`src/rtl/rc5_scan_pkg.sv`:
```
// Shared types and constants for the rc5 scan/validation path.
// Field offsets and strobe indices describe the default 168-bit input chain layout.
package rc5_scan_pkg;

  typedef enum logic [1:0] {
    S_IDLE     = 2'd0,
    S_ARMED    = 2'd1,
    S_CAPTURED = 2'd2
  } state_t;

  localparam int unsigned DEF_IN_W    = 168;
  localparam int unsigned DEF_OUT_W   = 33;
  localparam int unsigned DEF_PULSE_W = 3;
  localparam int unsigned DEF_TIMEOUT = 1024;

  localparam int unsigned KEY_LSB = 0;
  localparam int unsigned DIN_LSB = 128;
  localparam int unsigned NR_LSB  = 160;

  localparam int unsigned LOAD_KEY  = 0;
  localparam int unsigned START_ENC = 1;
  localparam int unsigned START_DEC = 2;

endpackage

```
`src/rtl/rc5_scan_shreg.sv`:
```
// Generic shift register with parallel load; load has priority over shift.
module rc5_scan_shreg #(
  parameter int unsigned W = 8
) (
  input  logic         clk,
  input  logic         rst,
  input  logic         load,
  input  logic [W-1:0] load_val,
  input  logic         shift,
  input  logic         sin,
  output logic [W-1:0] q
);

  always_ff @(posedge clk) begin
    if (!rst)       q <= '0;
    else if (load)  q <= load_val;
    else if (shift) q <= {q[W-2:0], sin};
  end

endmodule

```
`src/rtl/rc5_scan_ctrl.sv`:
```
// Bit-serial scan controller between tester pins and the rc5 core: input chain
// apply with strobes, result capture with timeout, serial readout.
module rc5_scan_ctrl
  import rc5_scan_pkg::*;
#(
  parameter int unsigned IN_W    = DEF_IN_W,
  parameter int unsigned OUT_W   = DEF_OUT_W,
  parameter int unsigned PULSE_W = DEF_PULSE_W,
  parameter int unsigned TIMEOUT = DEF_TIMEOUT
) (
  input  logic                    clk,
  input  logic                    rst,
  input  logic                    scan_en,
  input  logic                    scan_in,
  input  logic                    begin_validate,
  output logic                    scan_out,
  output logic [IN_W-PULSE_W-1:0] core_in,
  output logic [PULSE_W-1:0]      core_strobe,
  input  logic [OUT_W-2:0]        core_out,
  input  logic                    core_done,
  output logic                    busy,
  output logic                    len_err,
  output logic                    to_err
);

  localparam int unsigned CW = $clog2(IN_W + 2);
  localparam int unsigned TW = $clog2(TIMEOUT + 1);

  state_t                  state;
  logic                    bv_q;
  logic [CW-1:0]           cnt;
  logic [TW-1:0]           timer;
  logic [IN_W-1:0]         sin_q;
  logic [OUT_W-1:0]        sout_q;
  logic [OUT_W-2:0]        sout_unused;
  logic [IN_W-PULSE_W-1:0] core_in_q;
  logic [PULSE_W-1:0]      strobe_q;

  logic rise, fall, sin_shift, cnt_ok, armed_chk, cap_done, cap_to, sout_load;
  logic [OUT_W-1:0] sout_val;

  always_comb begin
    rise      = begin_validate & ~bv_q;
    fall      = ~begin_validate & bv_q;
    sin_shift = scan_en & ~begin_validate;
    cnt_ok    = (cnt == CW'(IN_W));
    // A falling begin_validate implies it is low, so no capture on that edge.
    armed_chk = (state == S_ARMED) & begin_validate;
    cap_done  = armed_chk & core_done;
    cap_to    = armed_chk & ~core_done & (timer == TW'(TIMEOUT - 1));
    sout_load = cap_done | cap_to;
    sout_val  = '0;
    if (cap_done) sout_val = {core_done, core_out};
  end

  rc5_scan_shreg #(.W(IN_W)) u_sin (
    .clk      (clk),
    .rst      (rst),
    .load     (1'b0),
    .load_val ('0),
    .shift    (sin_shift),
    .sin      (scan_in),
    .q        (sin_q)
  );

  rc5_scan_shreg #(.W(OUT_W)) u_sout (
    .clk      (clk),
    .rst      (rst),
    .load     (sout_load),
    .load_val (sout_val),
    .shift    (scan_en),
    .sin      (1'b0),
    .q        (sout_q)
  );

  always_ff @(posedge clk) begin
    if (!rst) begin
      state     <= S_IDLE;
      bv_q      <= 1'b0;
      cnt       <= '0;
      timer     <= '0;
      core_in_q <= '0;
      strobe_q  <= '0;
      len_err   <= 1'b0;
      to_err    <= 1'b0;
    end else begin
      bv_q     <= begin_validate;
      strobe_q <= '0;
      if (sin_shift && cnt != CW'(IN_W + 1)) cnt <= cnt + CW'(1);
      if (fall) begin
        state <= S_IDLE;
        cnt   <= '0;
      end else begin
        case (state)
          S_IDLE: begin
            if (rise) begin
              if (cnt_ok) begin
                core_in_q <= sin_q[IN_W-PULSE_W-1:0];
                strobe_q  <= sin_q[IN_W-1:IN_W-PULSE_W];
                timer     <= '0;
                state     <= S_ARMED;
                len_err   <= 1'b0;
                to_err    <= 1'b0;
              end else begin
                len_err <= 1'b1;
              end
            end
          end
          S_ARMED: begin
            if (cap_done) begin
              state <= S_CAPTURED;
            end else if (cap_to) begin
              to_err <= 1'b1;
              state  <= S_CAPTURED;
            end else begin
              timer <= timer + TW'(1);
            end
          end
          default: ;
        endcase
      end
    end
  end

  assign sout_unused = sout_q[OUT_W-2:0];
  assign scan_out    = sout_q[OUT_W-1];
  assign core_in     = core_in_q;
  assign core_strobe = strobe_q;
  assign busy        = (state == S_ARMED);

endmodule
```
`config.mk`:
```
export PLATFORM = ihp-sg13g2
export DESIGN_NAME = rc5_scan_ctrl
export DESIGN_NICKNAME = d
export VERILOG_FILES = /design/src/rtl/rc5_scan_pkg.sv /design/src/rtl/rc5_scan_shreg.sv /design/src/rtl/rc5_scan_ctrl.sv
export SDC_FILE = /design/constraint.sdc
export NUM_CORES = 1
export LEC_CHECK = 0
export ABC_AREA = 1
export BUFFER_PORTS_ARGS = -buffer_cell sg13g2_buf_4
export CAP_MARGIN = 15
export CORE_UTILIZATION = 57
export CTS_CLUSTER_DIAMETER = 60
export DETAILED_ROUTE_END_ITERATION = 8
export PLACE_DENSITY = 0.81
export SLEW_MARGIN = 25
export SYNTH_ARGS = -nofsm -noshare
export SYNTH_HDL_FRONTEND = slang
export SYNTH_SLANG_ARGS = --single-unit
export TNS_END_PERCENT = 30
```
`constraint.sdc`:
```
create_clock -name clk -period 2.25 [get_ports clk]
set_clock_uncertainty 0.1 [all_clocks]
set_input_delay 0.45 -clock clk [delete_from_list [all_inputs] [get_ports clk]]
set_output_delay 0.45 -clock clk [all_outputs]
set_load 0.05 [all_outputs]
```
==> run_results.csv, run 1 <==
group,metric,value,unit
run_status,status,"complete, no violations",
clock_tree,clock-root-buffer,"buf_8",
power,power_frac_comb,3.5,%
power,power_frac_clock,36.2,%
sta,fmax,495,MHz
sta,min_period,2020,ps
route,firstDrtPassIters,5,
sta,drv_fanout,0,
logic_synthesis,synthTopCellsByArea,"dfrbpq_1, o21ai_1, a21oi_1",
logic_synthesis,synthCells,1650,
sta,finalHoldViolCount,0,
logic_synthesis,synth.distinct_cells,23,
layout,drive_gt1_share,12.4,%
critical_path,worst_path_largest_cell_delay,250,ps
layout,multi_input_comb_area,0.00806,mm2
sta,grt_setup_unrepaired,"no",
worst_hold_path,hold_path_class,"input port to register",
route,drt_iter0_markers,630,
clock_tree,numCtsBuffers,59,
sta,slew_headroom,91.1,%
logic_synthesis,synth_area,0.0294,mm2
power,ir_drop,0.0148,V
critical_path,crit_path_top_delay_cell,"nand3_1",
power,seqPwrFrac,60.3,%
critical_path,critPathMaxFanout,8,
logic_synthesis,avgSynthCellArea,17.8,um2
global_routing,track_usage,10.3,%
floorplan,core,0.0505,mm2
logic_synthesis,ys_seq_area_share,65.6,%
route,ant_nets,0,
sta,setup_viol,0,
critical_path,crit_family,"simple AND/OR/NAND/NOR gates",
sta,layout_setup_ws,232,ps
global_routing,grt_pass1_wl,86.1,mm
critical_path,cp_data_required_time,2360,ps
critical_path,crit_arrival,2120,ps
floorplan,taps,0,
logic_synthesis,synth_top_cell_by_area,"dfrbpq_1",
layout,final_nets,2419,
critical_path,worst-path-buf-inv,2,
clock_tree,cts_setup_buffers,0,
global_routing,antenna_found_initial,0,
clock_tree,cts_resized,0,
layout,n_antenna_cell,0,
floorplan,io-pin-count,210,
layout,register_area,0.0193,mm2
critical_path,criticalPathCategory,"register to register",
worst_hold_path,whs_path_depth,3,
critical_path,cp-end-kind,"register",
power,p_int,13.8,mW
global_routing,grt_pass1_vias,12981,
sta,maxSlewViolCount,0,
logic_synthesis,yosys-top-cells-count,"o21ai_1, dfrbpq_1, nand2_1",
global_routing,grt_max_degree,9,
global_routing,gr-total-overflow,0,
critical_path,cp.depth,10,
layout,synthToLayoutAreaGrowth,31.1,%
layout,nFillCells,2069,
critical_path,crit_path_cell_trace,"nand3_1, nor3_2, nand4_1, nor3_2, nand3_1, nand3_1, buf_1, buf_1, o21ai_1, nor2b_1",
placed_design,hpwlAfterDp,41.7,mm
power,p_sw_share,15.0,%
floorplan,die-area,0.0686,mm2
clock_tree,clk_latency,330,ps
floorplan,initial_core_util,58.1,%
route,routed_wl,53.5,mm
placed_design,place_ws,295,ps
sta,finalCritPeriodShare,89.7,%
placed_design,numPortBuffers,209,
clock_tree,cts_max_level,3,
critical_path,ff2ff_path_depth,10,
layout,final_core_util,76.2,%
clock_tree,cts_tree,"done",
placed_design,gp_congestion,0.540,
power,power_leakage,1030,nW
clock_tree,cts.clk_slew.worst_paths,30,ps
logic_synthesis,synth.most_common_cell,"o21ai_1",
clock_tree,postCtsHoldBufs,0,
critical_path,cp-start-kind,"register",
power,p_switching,2.44,mW
floorplan,std_cell_rows,59,
route,drc,0,
flow_run,maxCapViolCount,0,
route,avgRoutedWirePerCell,22.4,um
logic_synthesis,dominantRegCellSynth,"dfrbpq_1",
clock_tree,clockBufferDepth,3,
clock_tree,clock_sinks,393,
critical_path,crit_top_cell,"nand3_1",
logic_synthesis,synth-seq-cells,393,
sta,setup_tns,0,ps
sta,tightest_slew,223,ps
power,p_per_area,422,mW/mm2
logic_synthesis,synth_top_area_share,65.6,%
route,vias_per_cell,5.28,
floorplan,die_x,262,um
route,vias,12614,
floorplan,die_h,262,um
logic_synthesis,synth_warnings,1,
==> per-layer routing <==
metal	global-route usage [%]	wire, um	up-vias
Metal3	15.5	22500	219
Metal1	-	-	6807
Metal5	0	2	-
Metal4	0.0440	1110	2
Metal2	26.7	30000	5586
==> layout make-up <==
cell class | count | share of cell area [%]
flip-flops and latches | 393 | 50.0
repair buffers | 391 | 11.5
clock buffers | 66 | 7.21
tie cells | 393 | 7.41
inverters | 203 | 2.88
clock inverters | 1 | 0.0283
multi-input cells | 940 | 20.9
==> kinds of logic (layout without fill, tap and decap cells) <==
logic type / Yosys count / count (layout) / share of synthesized area [%]
and+or+nand+nor: 341 / 341 / 8.92
DFF: 393 / 393 / 65.6
other: 1 / 393 / 0.0247
AOI/OAI and AO/OA: 598 / 598 / 18.5
buffers and inverters: 316 / 661 / 6.96
xor gates and xnor gates: 1 / 1 / 0.0494
==> metrics by stage <==
stage | cells | area [um2] | total power [mW] | hold WS [ps]
CTS | 2387 | 38500 | 16.3 | 149
global placement | 2320 | 35700 | 10.4 | 173
detailed placement | 2320 | 35700 | 10.4 | 172
floorplan | 2042 | 32200 | 10.2 | 158
finish | 2387 | 38500 | 16.3 | 174
global route | 2387 | 38500 | 16.6 | 147
==> power groups by stage <==
stage	Combinational, mW	Clock (mW)	Sequential, mW
global placement	0.521	0	9.87
CTS	0.547	5.94	9.80
detailed placement	0.542	0	9.88
floorplan	0.372	0	9.86
global route	0.645	6.18	9.81
finish	0.565	5.89	9.80
==> placed cells by master (no fill, tap or decap) <==
cell type	n
a21oi_1	202
and2_1	1
buf_1	167
buf_16	56
buf_2	8
buf_4	214
buf_8	12
dfrbpq_1	393
inv_1	201
inv_2	2
inv_4	1
nand2_1	224
nand2_2	1
nand2b_1	3
nand3_1	6
nand3b_1	1
nand4_1	2
nor2_1	53
nor2b_1	30
nor3_1	16
nor3_2	2
nor4_1	2
o21ai_1	396
tiehi	393
xnor2_1	1
==> worst register-to-register path, delay by kind of cell (launching register included) <==
kind | cells | stage delay [ps]
AOI/OAI and AO/OA | 1 | 90
buffers and inverters | 2 | 370
DFF | 1 | 210
and+or+nand+nor | 7 | 1120
==> worst paths after layout <==
check | from | to | slack [ps]
setup / recovery | timer[0] | u_sout.q[5] | 230
hold / removal | begin_validate | bv_q | 170
setup reg to reg | timer[0] | u_sout.q[5] | 230
hold reg to reg | u_sin.q[167] | core_strobe[2] | 180
==> state kept, by name (all words and copies together) (netlist names) <==
| signal | flops |
|---|---|
| u_sin.q | 168 |
| u_sout.q | 33 |
| state | 2 |
| core_in | 165 |
| core_strobe | 3 |
| cnt | 8 |
| len_err | 1 |
| to_err | 1 |
| timer | 11 |
| bv_q | 1 |
No activity file was read; power rests on OpenSTA's default activity.
==> inputs of run 2 (changes only) <==
--- a/config.mk
+++ b/config.mk
@@ -8,10 +8,10 @@
 export ABC_AREA = 1
 export BUFFER_PORTS_ARGS = -buffer_cell sg13g2_buf_4
 export CAP_MARGIN = 15
-export CORE_UTILIZATION = 57
+export CORE_UTILIZATION = 55
 export CTS_CLUSTER_DIAMETER = 60
 export DETAILED_ROUTE_END_ITERATION = 8
-export PLACE_DENSITY = 0.81
+export PLACE_DENSITY = 0.78
 export SLEW_MARGIN = 25
 export SYNTH_ARGS = -nofsm -noshare
 export SYNTH_HDL_FRONTEND = slang
==> run 2 against run 1 <==
Compared with the run above:
- routed wire length fell by 2.2%
- core utilization fell by 2.4 points
- fmax fell by 1.4%
- sequential power barely moved
- clock power fell by 0.7%
- via count fell by 1.4%
- register-to-register slack got worse by 30 ps
- largest power group unchanged
==> run_results.csv, run 2 (synthesis results as in run 1) <==
group,metric,value,unit
route,avgRoutedWirePerCell,21.9,um
floorplan,initial_core_util,56.2,%
power,p_per_area,421,mW/mm2
critical_path,worst_path_largest_cell_delay,240,ps
global_routing,antenna_found_initial,0,
global_routing,gr-total-overflow,0,
power,power_leakage,1130,nW
floorplan,taps,0,
clock_tree,cts_resized,0,
route,vias,12439,
layout,n_antenna_cell,0,
placed_design,hpwlAfterDp,40.9,mm
sta,setup_tns,0,ps
floorplan,die_x,266,um
critical_path,crit_arrival,2160,ps
clock_tree,clk_latency,330,ps
sta,finalCritPeriodShare,91.0,%
clock_tree,cts_max_level,3,
layout,drive_gt1_share,12.7,%
floorplan,std_cell_rows,60,
flow_run,maxCapViolCount,0,
placed_design,placed_area,0.0358,mm2
placed_design,numPortBuffers,209,
layout,final_area,0.0386,mm2
layout,largest_register_ffs,168,
sta,slew_headroom,89.5,%
layout,largest_register,"u_sin.q",
layout,nFillCells,2230,
power,ir_drop,0.00804,V
sta,setup_viol,0,
critical_path,cp-start-kind,"register",
route,firstDrtPassIters,4,
floorplan,core,0.0523,mm2
sta,hold-worst-slack,178,ps
global_routing,grt_pass1_wl,82.9,mm
floorplan,io-pin-count,210,
sta,min_period,2050,ps
route,drt-metal2-wl,29.4,mm
route,drt_iter0_markers,525,
critical_path,cp-end-kind,"register",
placed_design,gp_congestion,0.533,
critical_path,cp_data_required_time,2360,ps
critical_path,criticalPathCategory,"register to register",
sta,tightest_slew,263,ps
sta,fmax,489,MHz
route,vias_per_cell,5.20,
route,dr_wl_metal4,756,um
route,routed_wl,52.4,mm
clock_tree,cts.clk_slew.worst_paths,30,ps
power,power,16.2,mW
clock_tree,cts_tree,"done",
route,drc,0,
clock_tree,numCtsBuffers,59,
clock_tree,clock-root-buffer,"buf_8",
global_routing,grt_pass1_vias,12917,
clock_tree,clockBufferDepth,3,
layout,final_common_cell,"o21ai_1",
layout,final_nets,2424,
layout,synthToLayoutAreaGrowth,31.3,%
placed_design,dp.cells,2324,
sta,finalHoldViolCount,0,
sta,grt_setup_unrepaired,"no",
critical_path,crit_path_cell_trace,"nand3_1, nor3_2, nand4_1, nor3_2, nand3_1, nand2_1, buf_1, o21ai_1, nor2b_1",
run_status,status,"complete, no violations",
critical_path,critPathMaxFanout,8,
worst_hold_path,hold_path_class,"input port to register",
critical_path,crit_path_top_delay_cell,"nand4_1",
global_routing,grt_max_degree,9,
sta,maxSlewViolCount,0,
floorplan,die_h,266,um
route,wl_metal3,22.2,mm
layout,fin_cells,2393,
clock_tree,clock_sinks,393,
global_routing,track_usage,9.58,%
layout,layout_common_cells,"o21ai_1, dfrbpq_1, tiehi, nand2_1, buf_4",
floorplan,die-area,0.0708,mm2
route,ant_nets,0,
sta,drv_fanout,0,
[run 2: cell types whose count changed in the layout (fill, tap and decap cells not counted)]
cell and delta:
buf_2 +4, inv_2 +1, buf_4 +4, buf_8 -1
inv_1 +1, buf_1 -3
[run 2: path summary, 6_finish.rpt]
| kind | startpoint | to | slack (ps) | cells after the start |
|---|---|---|---|---|
| setup reg to reg | timer[0] | u_sout.q[7] | 200 | 9 |
| hold reg to reg | timer[9] | timer[9] | 190 | 2 |
| setup / recovery | timer[0] | u_sout.q[7] | 200 | 9 |
| hold / removal | begin_validate | bv_q | 180 | 3 |
[run 2: critical path: cells and delay by family, from the launching register on]
family	cells	cell delay [ps]
buffers and inverters	1	220
and+or+nand+nor	7	1300
DFF	1	210
AOI/OAI and AO/OA	1	100
[run 2: cell type report]
class	instances	area, um2	share of cell area [%]
timing repair buffer	396	4510	11.7
clock buffer	65	2750	7.14
clock inverter	3	23.6	0.0612
sequential	393	19300	49.9
inverter	203	1110	2.88
tie	393	2850	7.40
multi-input combinational	940	8060	20.9
[run 2: per-stage QoR]
| stage | setup slack, ps | utilization (%) |
|---|---|---|
| floorplan | 602 | - |
| global placement | 275 | 68.4 |
| detailed placement | 197 | 68.4 |
| CTS | 193 | 73.7 |
| global route | 14.5 | 73.8 |
| finish | 203 | 73.8 |
[run 2: report_power, final]
part	total, mW	switching [mW]	internal (mW)
combinational	0.565	0.384	0.181
sequential	9.80	0.0735	9.73
clock	5.85	1.96	3.89
[run 2: metal layers]
metal	track usage, %	up-vias	part of all wire, %
Metal4	0.0669	0	1.4
Metal1	-	6839	-
Metal5	0	-	0
Metal3	14.6	152	42
Metal2	24.6	5448	56
[run 2: what timing repair did]
item,CTS,global route
setup buffers,0,1
endpoints found under the setup margin,0,7
hold buffers,0,0
==> inputs of run 3 (changes only) <==
==> constraint.sdc (replaced) <==
create_clock -name clk -period 2.25 [get_ports clk]
set_clock_uncertainty 0.1 [all_clocks]
set_input_delay 0.225 -clock clk [delete_from_list [all_inputs] [get_ports clk]]
set_output_delay 0.225 -clock clk [all_outputs]
set_load 0.05 [all_outputs]
==> run 3 against run 2 <==
Compared with the run above:
- worst setup slack better by 47 ps
- largest cell class unchanged
- die area did not move
- fmax grew 2.4%
- sequential share of layout area decreased by 0.15 points
==> run_results.csv, run 3 (synthesis results as in run 1) <==
group,metric,value,unit
run_status,status,"complete, no violations",
clock_tree,cts.clk_slew.worst_paths,30,ps
sta,grt_setup_unrepaired,"no",
critical_path,crit_arrival,2100,ps
sta,setup_tns,0,ps
global_routing,antenna_found_initial,0,
critical_path,critPathMaxFanout,6,
floorplan,die_x,266,um
route,drc,0,
sta,slew_headroom,90.7,%
clock_tree,cts_max_level,3,
global_routing,track_usage,9.65,%
placed_design,gp_congestion,0.532,
floorplan,core,0.0523,mm2
critical_path,cp_data_required_time,2350,ps
critical_path,r2r-end,"u_sout.q[25]",
layout,largest_register,"u_sin.q",
route,routed_wl,52.4,mm
placed_design,dp.cells,2320,
layout,register_area,0.0193,mm2
clock_tree,clock_sinks,393,
clock_tree,clock-root-buffer,"buf_8",
floorplan,die-area,0.0708,mm2
placed_design,place_ws,161,ps
power,p_per_area,422,mW/mm2
worst_hold_path,whs_endpoint,"u_sout.q[24]",
clock_tree,clk_latency,330,ps
floorplan,die_h,266,um
clock_tree,numCtsBuffers,60,
route,ant_nets,0,
sta,tightest_slew,234,ps
critical_path,cp-end-kind,"register",
critical_path,cp-start-kind,"register",
sta,setup_viol,0,
sta,min_period,2000,ps
clock_tree,cts_tree,"done",
route,avgRoutedWirePerCell,21.8,um
clock_tree,clockBufferDepth,3,
layout,drive_gt1_share,12.2,%
global_routing,grt_max_degree,9,
placed_design,numPortBuffers,209,
sta,maxSlewViolCount,0,
flow_run,maxCapViolCount,0,
route,drt_iter0_markers,577,
layout,nFillCells,2156,
placed_design,hpwlAfterDp,40.8,mm
floorplan,initial_core_util,56.2,%
power,ir_drop,0.0119,V
worst_hold_path,hold_path_class,"input port to register",
worst_hold_path,min-delay-start,"core_out[24]",
sta,fmax,500,MHz
critical_path,ff2ff_path_depth,11,
sta,layout_setup_ws,251,ps
layout,synthToLayoutAreaGrowth,31.7,%
power,power_leakage,1140,nW
critical_path,r2r_setup_slack,250,ps
clock_tree,cts_resized,0,
floorplan,io-pin-count,210,
route,firstDrtPassIters,4,
layout,multi_input_comb_area,0.00806,mm2
route,vias_per_cell,5.21,
global_routing,grt_pass1_vias,13110,
floorplan,std_cell_rows,60,
global_routing,gr-total-overflow,0,
layout,fin_cells,2405,
layout,final_common_cell,"o21ai_1",
floorplan,taps,0,
layout,n_antenna_cell,0,
layout,largest_register_ffs,168,
worst_hold_path,whs_path_depth,4,
layout,final_nets,2433,
sta,drv_fanout,0,
sta,finalHoldViolCount,0,
critical_path,criticalPathCategory,"register to register",
layout,layout_common_cells,"o21ai_1, dfrbpq_1, tiehi, nand2_1, buf_4",
route,vias,12537,
critical_path,r2r_start,"timer[0]",
sta,finalCritPeriodShare,88.9,%
global_routing,grt_pass1_wl,83.7,mm
run 3: changes by cell type in the layout (fill, tap and decap cells not counted), sizes merged:
cell | before | now
dlygate4sd3 | 0 | 6
buf | 461 | 464
inv | 206 | 209
run 3: metal layers:
metal / vias up / global-route usage (%) / wire [um]
Metal1: 6858 / - / -
Metal2: 5531 / 24.4 / 29200
Metal3: 148 / 15.1 / 22500
Metal4: 0 / 0 / 651
Metal5: - / 0 / 0
run 3: how the worst max path moves through the flow:
stage,cells past startpoint,slack (ps),from,to
finish,11,250,timer[0],u_sout.q[25]
global route,11,60,timer[0],u_sout.q[7]
floorplan,10,650,timer[0],u_sout.q[10]
CTS,10,130,timer[0],u_sout.q[2]
global placement,10,330,timer[0],u_sout.q[2]
detailed placement,10,160,timer[0],u_sout.q[2]
run 3: critical path, stage by stage (launching register included):
cell	delay, ps
dfrbpq_1	220
nand3_1	200
nor3_2	160
nand4_1	240
nor3_2	180
nand3_1	130
buf_4	100
nand3_1	100
buf_1	120
buf_1	140
o21ai_1	110
nor2b_1	70
run 3: layout make-up:
cell class,instances,area share (%)
tie cells,393,7.37
flip-flops and latches,393,49.8
inverters,203,2.87
clock buffers,66,7.23
repair buffers,404,11.8
clock inverters,6,0.103
multi-input cells,940,20.8
run 3: metrics by stage:
stage	total power, mW	instance area [um2]	util (%)	hold WS, ps
final	16.3	38700	74.0	30.7
after global routing	16.7	38700	74.0	3.32
after floorplan	10.2	32200	-	158
after CTS	16.4	38600	73.9	0.354
after global placement	10.4	35700	68.3	179
after detailed placement	10.4	35700	68.3	181
run 3: where the power goes:
group	internal, mW	total, mW	switching (mW)
Clock	3.96	5.96	2.00
Sequential	9.73	9.80	0.0734
Combinational	0.180	0.564	0.384
Total	13.9	16.3	2.46
run 3: timing repair:
item,4_1_cts,5_1_grt
endpoints found under the hold margin,8,1
setup buffers,0,7
hold buffers,5,1
setup endpoints to repair,0,25
